## src/rtl/bus_pkg.sv

```systemverilog
// Shared definitions for the CPU-to-peripheral bus router: FSM state
// encoding, the default memory map and the fault read-back value.
package bus_pkg;

  typedef enum logic [1:0] {
    ST_IDLE = 2'd0,
    ST_REQ  = 2'd1,
    ST_WAIT = 2'd2,
    ST_DONE = 2'd3
  } bus_state_e;

  // Default peripheral map carried over from the old per-peripheral decode.
  localparam logic [63:0] Rom_base = 64'h0000_0000_0000_0000;
  localparam logic [63:0] Rom_size = 64'h0000_0000_0001_0000;
  localparam logic [63:0] Ram_base = 64'h0000_0000_8000_0000;
  localparam logic [63:0] Ram_size = 64'h0000_0000_1000_0000;
  localparam logic [63:0] Key_base = 64'h0000_0000_1000_0000;
  localparam logic [63:0] Key_size = 64'h0000_0000_0000_0010;
  localparam logic [63:0] Art_base = 64'h0000_0000_1000_1000;
  localparam logic [63:0] Art_size = 64'h0000_0000_0000_0010;
  localparam logic [63:0] Sdc_base = 64'h0000_0000_1000_2000;
  localparam logic [63:0] Sdc_size = 64'h0000_0000_0000_0100;

  // Returned to the CPU on unmapped, illegal or timed-out reads.
  localparam logic [63:0] DEFAULT_FAULT_DATA = 64'h0000_0000_DEAD_BEEF;

endpackage

```

## src/rtl/bus_decode.sv

```systemverilog
// Address decoder: finds the region containing the address, lowest index
// winning on overlap, and returns its one-hot select and byte offset.
module bus_decode #(
  parameter int N_SLAVES = 4,
  parameter int ADDR_W   = 64
) (
  input  logic [ADDR_W-1:0]          i_address,
  input  logic [N_SLAVES*ADDR_W-1:0] i_base,
  input  logic [N_SLAVES*ADDR_W-1:0] i_size,
  output logic [N_SLAVES-1:0]        o_sel,
  output logic                       o_hit,
  output logic [ADDR_W-1:0]          o_offset
);

  // Scan from the highest index down so the lowest matching region is the
  // last one written. The (addr - base) < size form avoids base+size overflow.
  always_comb begin
    o_sel    = '0;
    o_hit    = 1'b0;
    o_offset = '0;
    for (int i = N_SLAVES - 1; i >= 0; i--) begin
      if ((i_size[i*ADDR_W +: ADDR_W] != '0) &&
          (i_address >= i_base[i*ADDR_W +: ADDR_W]) &&
          ((i_address - i_base[i*ADDR_W +: ADDR_W]) < i_size[i*ADDR_W +: ADDR_W])) begin
        o_sel    = '0;
        o_sel[i] = 1'b1;
        o_hit    = 1'b1;
        o_offset = i_address - i_base[i*ADDR_W +: ADDR_W];
      end
    end
  end

endmodule

```

## src/rtl/bus_router.sv

```systemverilog
// Memory-mapped bus router: one registered decode per CPU request, a single
// request strobe toward the selected slave, a bounded wait for its ack, and
// a level done toward the CPU held until the CPU drops its enables.
//
// state   | meaning
// IDLE    | waiting for exactly one (or an illegal pair of) CPU enable
// REQ     | one-cycle s_re/s_we strobe to the selected slave
// WAIT    | slave selected, counting cycles until ack or timeout
// DONE    | done/data/fault held until both CPU enables are low
module bus_router
  import bus_pkg::*;
#(
  parameter int                         N_SLAVES   = 4,
  parameter int                         ADDR_W     = 64,
  parameter int                         DATA_W     = 64,
  parameter logic [N_SLAVES*ADDR_W-1:0] SLAVE_BASE = '0,
  parameter logic [N_SLAVES*ADDR_W-1:0] SLAVE_SIZE = '0,
  parameter int                         TIMEOUT    = 255,
  parameter logic [DATA_W-1:0]          FAULT_DATA = DATA_W'(DEFAULT_FAULT_DATA)
) (
  input  logic                         clk,
  input  logic                         reset,
  input  logic [ADDR_W-1:0]            bus_address,
  input  logic                         bus_read_enable,
  input  logic                         bus_write_enable,
  input  logic [DATA_W-1:0]            bus_write_data,
  output logic [DATA_W-1:0]            bus_read_data,
  output logic                         bus_read_done,
  output logic                         bus_write_done,
  output logic                         bus_fault,
  output logic [N_SLAVES-1:0]          s_sel,
  output logic                         s_re,
  output logic                         s_we,
  output logic [ADDR_W-1:0]            s_address,
  output logic [DATA_W-1:0]            s_write_data,
  input  logic [N_SLAVES-1:0]          s_ack,
  input  logic [N_SLAVES*DATA_W-1:0]   s_read_data
);

  localparam int CNT_W = $clog2(TIMEOUT + 1);

  bus_state_e          r_state;
  logic [CNT_W-1:0]    r_cnt;
  logic                r_is_write;
  logic [N_SLAVES-1:0] r_sel;
  logic                r_re;
  logic                r_we;
  logic [ADDR_W-1:0]   r_s_addr;
  logic [DATA_W-1:0]   r_s_wdata;
  logic [DATA_W-1:0]   r_rdata;
  logic                r_rd_done;
  logic                r_wr_done;
  logic                r_fault;

  logic [N_SLAVES-1:0] w_dec_sel;
  logic                w_dec_hit;
  logic [ADDR_W-1:0]   w_dec_offset;
  logic                w_ack_sel;
  logic [DATA_W-1:0]   w_slave_rdata;

  bus_decode #(
    .N_SLAVES (N_SLAVES),
    .ADDR_W   (ADDR_W)
  ) u_decode (
    .i_address (bus_address),
    .i_base    (SLAVE_BASE),
    .i_size    (SLAVE_SIZE),
    .o_sel     (w_dec_sel),
    .o_hit     (w_dec_hit),
    .o_offset  (w_dec_offset)
  );

  // Only the currently selected slave's ack counts; others are ignored.
  assign w_ack_sel = |(s_ack & r_sel);

  // Read data mux driven by the registered one-hot select.
  always_comb begin
    w_slave_rdata = '0;
    for (int i = 0; i < N_SLAVES; i++) begin
      if (r_sel[i]) w_slave_rdata = w_slave_rdata | s_read_data[i*DATA_W +: DATA_W];
    end
  end

  // Transaction FSM with timeout counter; all outputs are registered.
  always_ff @(posedge clk) begin
    if (reset) begin
      r_state    <= ST_IDLE;
      r_cnt      <= '0;
      r_is_write <= 1'b0;
      r_sel      <= '0;
      r_re       <= 1'b0;
      r_we       <= 1'b0;
      r_s_addr   <= '0;
      r_s_wdata  <= '0;
      r_rdata    <= '0;
      r_rd_done  <= 1'b0;
      r_wr_done  <= 1'b0;
      r_fault    <= 1'b0;
    end else begin
      case (r_state)
        ST_IDLE: begin
          if (bus_read_enable && bus_write_enable) begin
            r_rd_done <= 1'b1;
            r_wr_done <= 1'b1;
            r_fault   <= 1'b1;
            r_rdata   <= FAULT_DATA;
            r_state   <= ST_DONE;
          end else if (bus_read_enable || bus_write_enable) begin
            r_is_write <= bus_write_enable;
            if (w_dec_hit) begin
              r_sel     <= w_dec_sel;
              r_re      <= bus_read_enable;
              r_we      <= bus_write_enable;
              r_s_addr  <= w_dec_offset;
              r_s_wdata <= bus_write_data;
              r_state   <= ST_REQ;
            end else begin
              r_rd_done <= bus_read_enable;
              r_wr_done <= bus_write_enable;
              r_fault   <= 1'b1;
              r_rdata   <= FAULT_DATA;
              r_state   <= ST_DONE;
            end
          end
        end
        ST_REQ: begin
          r_re <= 1'b0;
          r_we <= 1'b0;
          if (w_ack_sel) begin
            if (!r_is_write) r_rdata <= w_slave_rdata;
            r_rd_done <= !r_is_write;
            r_wr_done <= r_is_write;
            r_state   <= ST_DONE;
          end else begin
            // REQ counts as the first elapsed cycle, so WAIT starts at 1.
            r_cnt   <= CNT_W'(1);
            r_state <= ST_WAIT;
          end
        end
        ST_WAIT: begin
          // The ack is checked first so it wins over a coincident timeout.
          if (w_ack_sel) begin
            if (!r_is_write) r_rdata <= w_slave_rdata;
            r_rd_done <= !r_is_write;
            r_wr_done <= r_is_write;
            r_state   <= ST_DONE;
          end else if (r_cnt == CNT_W'(TIMEOUT)) begin
            r_sel     <= '0;
            r_rd_done <= !r_is_write;
            r_wr_done <= r_is_write;
            r_fault   <= 1'b1;
            r_rdata   <= FAULT_DATA;
            r_state   <= ST_DONE;
          end else begin
            r_cnt <= r_cnt + 1'b1;
          end
        end
        ST_DONE: begin
          if (!bus_read_enable && !bus_write_enable) begin
            r_cnt      <= '0;
            r_is_write <= 1'b0;
            r_sel      <= '0;
            r_s_addr   <= '0;
            r_s_wdata  <= '0;
            r_rdata    <= '0;
            r_rd_done  <= 1'b0;
            r_wr_done  <= 1'b0;
            r_fault    <= 1'b0;
            r_state    <= ST_IDLE;
          end
        end
        default: r_state <= ST_IDLE;
      endcase
    end
  end

  assign bus_read_data  = r_rdata;
  assign bus_read_done  = r_rd_done;
  assign bus_write_done = r_wr_done;
  assign bus_fault      = r_fault;
  assign s_sel          = r_sel;
  assign s_re           = r_re;
  assign s_we           = r_we;
  assign s_address      = r_s_addr;
  assign s_write_data   = r_s_wdata;

endmodule

```

## config.mk

```make
export PLATFORM = ihp-sg13g2
export DESIGN_NAME = bus_router
export DESIGN_NICKNAME = d
export VERILOG_FILES = /design/src/rtl/bus_pkg.sv /design/src/rtl/bus_decode.sv /design/src/rtl/bus_router.sv
export SDC_FILE = /design/constraint.sdc
export NUM_CORES = 1
export LEC_CHECK = 0
export BUFFER_PORTS_ARGS = -buffer_cell sg13g2_buf_2
export CAP_MARGIN = 20
export CELL_PAD_IN_SITES_DETAIL_PLACEMENT = 1
export CELL_PAD_IN_SITES_GLOBAL_PLACEMENT = 2
export CORE_MARGIN = 35
export CORE_UTILIZATION = 35
export CTS_BUF_LIST = sg13g2_buf_16
export CTS_CLUSTER_SIZE = 7
export DETAILED_ROUTE_END_ITERATION = 7
export MAX_ROUTING_LAYER = Metal4
export PLACE_DENSITY = 0.83
export RECOVER_POWER = 50
export SYNTH_ARGS = -nofsm -noshare
export SYNTH_HDL_FRONTEND = slang
export SYNTH_HIERARCHICAL = 1
export SYNTH_SLANG_ARGS = --single-unit
```

## constraint.sdc

```tcl
create_clock -name clk -period 4.2 [get_ports clk]
set_input_delay 0.63 -clock clk [delete_from_list [all_inputs] [get_ports clk]]
set_output_delay 0.63 -clock clk [all_outputs]
set_load 0.1 [all_outputs]
```

==> flow_summary.ini, run 1 <==
[status]
status = finished, violations left
violations = max-slew violations

[floorplan]
dieArea_um2 = 274000
fp.dieW_um = 523
start_util_pct = 35.3
fp-row-count = 119
core_area_um2 = 204000
die_h_um = 523
tapcell.inserted = 0
io_pins = 593

[critical_path]
cp.arrival_ns = 2.63
cp_max_fo = 8
r2r_cells = 8
end_kind = register
regToRegStartpoint = s_sel[1]
ff2ff_setup_slack_ns = 1.77
cp.required_ns = 4.37
crit_type = input pin to register
rr_endpoint = bus_read_data[58]
startpoint_type = input pin

[cts]
cts_resized = 0
clkTransAtPathRegs_ns = 0.02
postCtsSetupBuffers = 0
insertion_delay_ns = 0.31
cts_tree = built
ctsHtreeMaxLevel = 3
root_buffer = buf_16
cts_sinks = 212
cts_made_buffers = 40
cts_buffer_depth = 3
cts_hold_buffers = 0

[global_route]
grt_first_pass_wirelength_um = 371000
gr-total-overflow = 0
grt_pass1_vias = 47300
grt_max_degree = 133
grtUsageTotal_pct = 16.3
grt_antenna_before_repair = 6

[logic_synthesis]
avgSynthCellArea_um2 = 11.0
synth_warnings = 4
synthCells = 6525
yosysSeqAreaShare_pct = 14.5
synth_ff_type = dfrbpq_1
synth_cell_type_count = 42
synth_seq_cells = 212
syn_area_um2 = 71900

[power]
total_power_mw = 11.5
p_leak_nw = 7050
powerDensity_nw_per_um2 = 141
vdd_drop_max_v = 0.00354

[timing]
rsz0062_at_grt = no
fin_skew_ns = 0.0298
fin_setup_tns_ns = 0
max_slew.worst_pin.slew_ns = 12.84
period_minus_slack_ns = 2.46
fmax_mhz = 406
setup_viol = 0
fin_crit_sh_pct = 58.6
drv_fanout = 0
hold_violations = 0
slew_viol_final = 401
relSlewSlack_pct = -412

[final_layout]
final_cell_area_um2 = 81800
post-route-util_pct = 40.2
final_layout_size_suffix_gt1_share_pct = 6.56
area_delta_synth_final_pct = 13.9
nets = 8232

[route]
first_pass_iters = 5
drc = 0
num_vias = 46900
viasPerCell = 5.98
drt_wl_total_um = 263000
antenna_left = 0
detail_route.wl_per_cell_um = 33.5
drt-initial-drc-count = 2662

[hold_path]
hold_class = register to register
hp-start = bus_read_data[6]
whs_endpoint = bus_read_data[6]
holdPathStages = 2

[place]
gp_congestion = 0.894
dp_hpwl_um = 227000
port_buffers = 592
dpl_cell_area_um2 = 80200

[flow_run]
drv_cap = 0
where the power goes:
group,internal [mW],switching (mW)
Combinational,2.00,4.07
Sequential,3.13,0.119
Clock,1.42,0.795
Total,6.55,4.98
sequential cells by signal (all words and copies together), names as in the netlist:
signal,cells
bus_read_data,64
s_address,64
s_write_data,64
r_cnt,8
s_sel,4
r_state,2
bus_fault,1
bus_read_done,1
bus_write_done,1
r_is_write,1
s_re,1
s_we,1
kinds of logic (layout without fill, tap and decap cells):
group           count (synthesis)  after routing  synth area share [%]
flops                         212            212                  14.5
compound gates               1881           1881                  27.2
other cells                     2           1217                0.0202
buf+inv                      1244           1352                  14.0
simple gates                 2590           2590                  31.9
xor+xnor                      524            524                  10.6
mux                            72             72                  1.82
cell usage after synthesis, types with 5 or more instances:
cell type	count	area share, %
a21o_1	205	3.6
a21oi_1	469	5.9
a21oi_2	11	0.22
a221oi_1	194	3.9
a22oi_1	337	5.1
and2_1	114	1.4
and3_1	44	0.78
and4_1	17	0.34
buf_1	449	4.5
buf_16	5	0.32
buf_2	156	2.0
buf_4	70	1.4
buf_8	58	1.9
dfrbpq_1	212	14
inv_1	485	3.7
inv_2	18	0.18
mux2_1	72	1.8
nand2_1	561	5.7
nand2_2	5	0.076
nand2b_1	342	4.3
nand2b_2	5	0.10
nand3_1	177	2.2
nand3b_1	36	0.64
nand4_1	80	1.2
nor2_1	459	4.6
nor2b_1	250	3.2
nor2b_2	10	0.18
nor3_1	160	2.0
nor3_2	5	0.11
nor4_1	150	2.3
nor4_2	6	0.18
o21ai_1	665	8.4
or2_1	107	1.4
or3_1	25	0.44
or4_1	33	0.67
xnor2_1	295	6.0
xor2_1	229	4.6
per-stage QoR:
| stage | setup WS, ns | instances | hold slack (ns) |
|---|---|---|---|
| 2_1_floorplan | 2.48 | 7733 | 0.271 |
| 3_3_place_gp | 1.47 | 7798 | 0.287 |
| 3_5_place_dp | 1.41 | 7798 | 0.291 |
| 4_1_cts | 1.72 | 7841 | 0.301 |
| 5_1_grt | 1.50 | 7847 | 0.313 |
| 6_report | 1.74 | 7848 | 0.294 |
critical path: stages:
cell,delay [ns]
buf_2,0.06
a22oi_1,0.34
and3_1,0.24
a221oi_1,0.19
o21ai_1,0.41
buf_2,0.23
buf_1,0.16
buf_1,0.21
a21o_1,0.15
area by class of cell:
class / instances / area, um2
Fill cell: 16300 / 122000
Multi-Input combinational cell: 5067 / 51400
Sequential cell: 212 / 10400
Tie cell: 1210 / 8780
Timing Repair Buffer: 803 / 6570
Inverter: 506 / 2800
Clock buffer: 41 / 1860
Antenna cell: 7 / 38.1
Clock inverter: 2 / 16.3
routing by layer:
metal   track usage [%]  up-vias  wire length [um]
Metal1                -    23800                 -
Metal2             27.4    22100            130000
Metal3             20.0      993            123000
Metal4            0.712        0             10000
Metal5                -        -                 0
cells in the final DEF (no fill, tap or decap), types with 6 or more instances in the layout:
cell type and count:
and3_1 44, nor2b_1 250, a21o_1 205, nand2_1 561, mux2_1 72, a21oi_1 469, dfrbpq_1 212, nand4_1 80
or4_1 33, xnor2_1 295, a21oi_2 11, antennanp 7, nand3b_1 36, nor3_1 160, inv_1 486, a221oi_1 194
inv_2 18, nor4_2 6, buf_16 41, o21ai_1 665, nor2b_2 10, tielo 998, or3_1 25, nor2_1 459
and2_1 114, and4_1 17, buf_1 398, nand3_1 177, a22oi_1 337, xor2_1 229, tiehi 212, or2_1 107
nand2b_1 342, buf_2 404, nor4_1 150
worst max path at each step:
stage | end | slack (ns) | from
3_3_place_gp | bus_read_data[54] | 1.47 | s_ack[2]
3_5_place_dp | bus_read_data[54] | 1.41 | s_ack[2]
2_1_floorplan | bus_read_data[0] | 2.48 | s_ack[2]
5_1_grt | bus_read_data[58] | 1.50 | s_sel[1]
6_report | bus_read_data[58] | 1.74 | s_ack[2]
4_1_cts | bus_read_data[58] | 1.72 | s_sel[1]
(Power assumes the default switching activity.)
==> inputs of run 2 (changes only) <==
--- a/config.mk
+++ b/config.mk
@@ -10,12 +10,12 @@
 export CELL_PAD_IN_SITES_DETAIL_PLACEMENT = 1
 export CELL_PAD_IN_SITES_GLOBAL_PLACEMENT = 2
 export CORE_MARGIN = 35
-export CORE_UTILIZATION = 35
+export CORE_UTILIZATION = 34
 export CTS_BUF_LIST = sg13g2_buf_16
 export CTS_CLUSTER_SIZE = 7
 export DETAILED_ROUTE_END_ITERATION = 7
 export MAX_ROUTING_LAYER = Metal4
-export PLACE_DENSITY = 0.83
+export PLACE_DENSITY = 0.84
 export RECOVER_POWER = 50
 export SYNTH_ARGS = -nofsm -noshare
 export SYNTH_HDL_FRONTEND = slang
==> constraint.sdc (replaced) <==
create_clock -name clk -period 2.2 [get_ports clk]
set_input_delay 0.33 -clock clk [delete_from_list [all_inputs] [get_ports clk]]
set_output_delay 0.33 -clock clk [all_outputs]
set_load 0.1 [all_outputs]
==> run 2 against run 1 <==
  * The flow still finishes with violations (max-slew violations)
  * Register-to-register slack got worse by 1.4 ns
  * Sequential share of layout area about the same
  * Power increased by 89%
  * Clock power increased by 88%
  * Critical path depth decreased by 1
  * Final cell count about the same
  * Combinational power increased by 88%
  * Count of clock-buffer cells in the layout unchanged
  * Global-route usage decreased by 0.66 points
  * Routed wire length decreased by 1.2%
  * Hold slack got worse by 0.063 ns
  * First-iteration DRC count decreased by 0.15%
  * Critical endpoint is now bus_read_data[1]
  * Largest cell class unchanged
  * Largest power group unchanged
==> flow_summary.ini, run 2 (same netlist as run 1, synthesis figures left out) <==
[cts]
cts_made_buffers = 40
cts_tree = built
cts_resized = 0
cts_sinks = 212
clkTransAtPathRegs_ns = 0.02
cts_buffer_depth = 3
cts_hold_buffers = 0
ctsHtreeMaxLevel = 3
postCtsSetupBuffers = 0
insertion_delay_ns = 0.31
root_buffer = buf_16

[final_layout]
final_common_cell = tielo
final_layout_size_suffix_gt1_share_pct = 6.48
post-route-util_pct = 39.3
nets = 8241
fillers = 16800
area_delta_synth_final_pct = 13.9
final_cell_mix = tielo (998), o21ai_1 (665), nand2_1 (561), inv_1 (486), a21oi_1 (469)

[route]
drc = 0
viasPerCell = 6.00
detail_route.wl_per_cell_um = 33.1
num_vias = 47100
first_pass_iters = 5
drt-initial-drc-count = 2658
drt_wl_total_um = 260000
antenna_left = 0

[place]
dp_hpwl_um = 225000
port_buffers = 592
gp_congestion = 0.851
post-place-ws_ns = 0.328

[critical_path]
crit_type = register to register
r2r_cells = 8
rr_endpoint = bus_read_data[1]
cp_max_fo = 8
end_kind = register
startpoint_type = register
cp.required_ns = 2.35
cp.arrival_ns = 2.01
regToRegStartpoint = r_cnt[2]
ff2ff_setup_slack_ns = 0.34

[flow_run]
drv_cap = 0

[timing]
fin_skew_ns = 0.0246
relSlewSlack_pct = -393
slew_viol_final = 401
max_slew.worst_pin.slew_ns = 12.36
layout_setup_ws_ns = 0.339
fin_setup_tns_ns = 0
fmax_mhz = 537
period_minus_slack_ns = 1.86
fin_crit_sh_pct = 84.6
rsz0062_at_grt = no
drv_fanout = 0
hold_violations = 0
setup_viol = 0

[global_route]
gr-total-overflow = 0
metal4_usage_pct = 0.0830
grt_antenna_before_repair = 1
use_metal2_pct = 26.6
grtUsageTotal_pct = 15.7
grt_max_degree = 133
metal3_usage_pct = 19.4
grt_first_pass_wirelength_um = 369000
grt_pass1_vias = 47500
grt_busiest_layer = Metal2

[floorplan]
core_area_um2 = 208000
dieArea_um2 = 281000
die_h_um = 530
fp-row-count = 120
io_pins = 593
tapcell.inserted = 0
fp.dieW_um = 530
start_util_pct = 34.5

[power]
vdd_drop_max_v = 0.0138
powerDensity_nw_per_um2 = 266
p_leak_nw = 7340

[hold_path]
hold_class = input pin to register
whs_endpoint = bus_read_done
holdPathStages = 2
hp-start = reset

[status]
status = finished, violations left
violations = max-slew violations
-- run 2: area by class of cell --
class / instances / area (um2) / share of cell area, %
antenna: 1 / 5.44 / 0.00665
clock buffer: 41 / 1860 / 2.27
clock inverter: 2 / 16.3 / 0.0199
inverter: 506 / 2800 / 3.42
multi-input combinational: 5067 / 51400 / 62.7
sequential: 212 / 10400 / 12.7
tie: 1210 / 8780 / 10.7
timing repair buffer: 812 / 6640 / 8.12
-- run 2: worst max-delay path by stage --
stage / startpoint / end / slack (ns) / cells past startpoint
detailed placement: bus_write_enable / bus_read_data[1] / 0.33 / 9
global route: r_cnt[2] / bus_read_data[1] / 0.25 / 8
global placement: s_ack[2] / bus_read_data[3] / 0.41 / 9
CTS: r_cnt[2] / bus_read_data[1] / 0.37 / 8
finish: r_cnt[2] / bus_read_data[1] / 0.34 / 8
floorplan: s_sel[2] / bus_read_data[0] / 0.56 / 8
-- run 2: critical path, cell delays in order, from the launching register on --
cell and delay, ns:
dfrbpq_1 0.22, and4_1 0.24, nand3b_1 0.15, a221oi_1 0.34, buf_1 0.22, buf_1 0.19, buf_1 0.20, nand3_1 0.12
o21ai_1 0.06
-- run 2: per-stage QoR --
step | instances | hold WS, ns | area [um2] | power (mW)
3_5_place_dp | 7807 | 0.294 | 80400 | 16.6
3_3_place_gp | 7807 | 0.289 | 80400 | 16.4
5_1_grt | 7851 | 0.130 | 81900 | 23.0
4_1_cts | 7850 | 0.131 | 82200 | 20.8
6_report | 7851 | 0.232 | 81900 | 21.8
2_1_floorplan | 7733 | 0.271 | 80600 | 14.6
-- run 2: power by group --
part | internal [mW] | switching, mW
Sequential | 5.97 | 0.215
Clock | 2.72 | 1.44
Combinational | 3.77 | 7.66
Total | 12.5 | 9.32
-- run 2: per-layer routing --
metal,wire length [um],up-vias
Metal5,0,-
Metal4,7850,0
Metal3,122000,969
Metal2,130000,22300
Metal1,-,23800
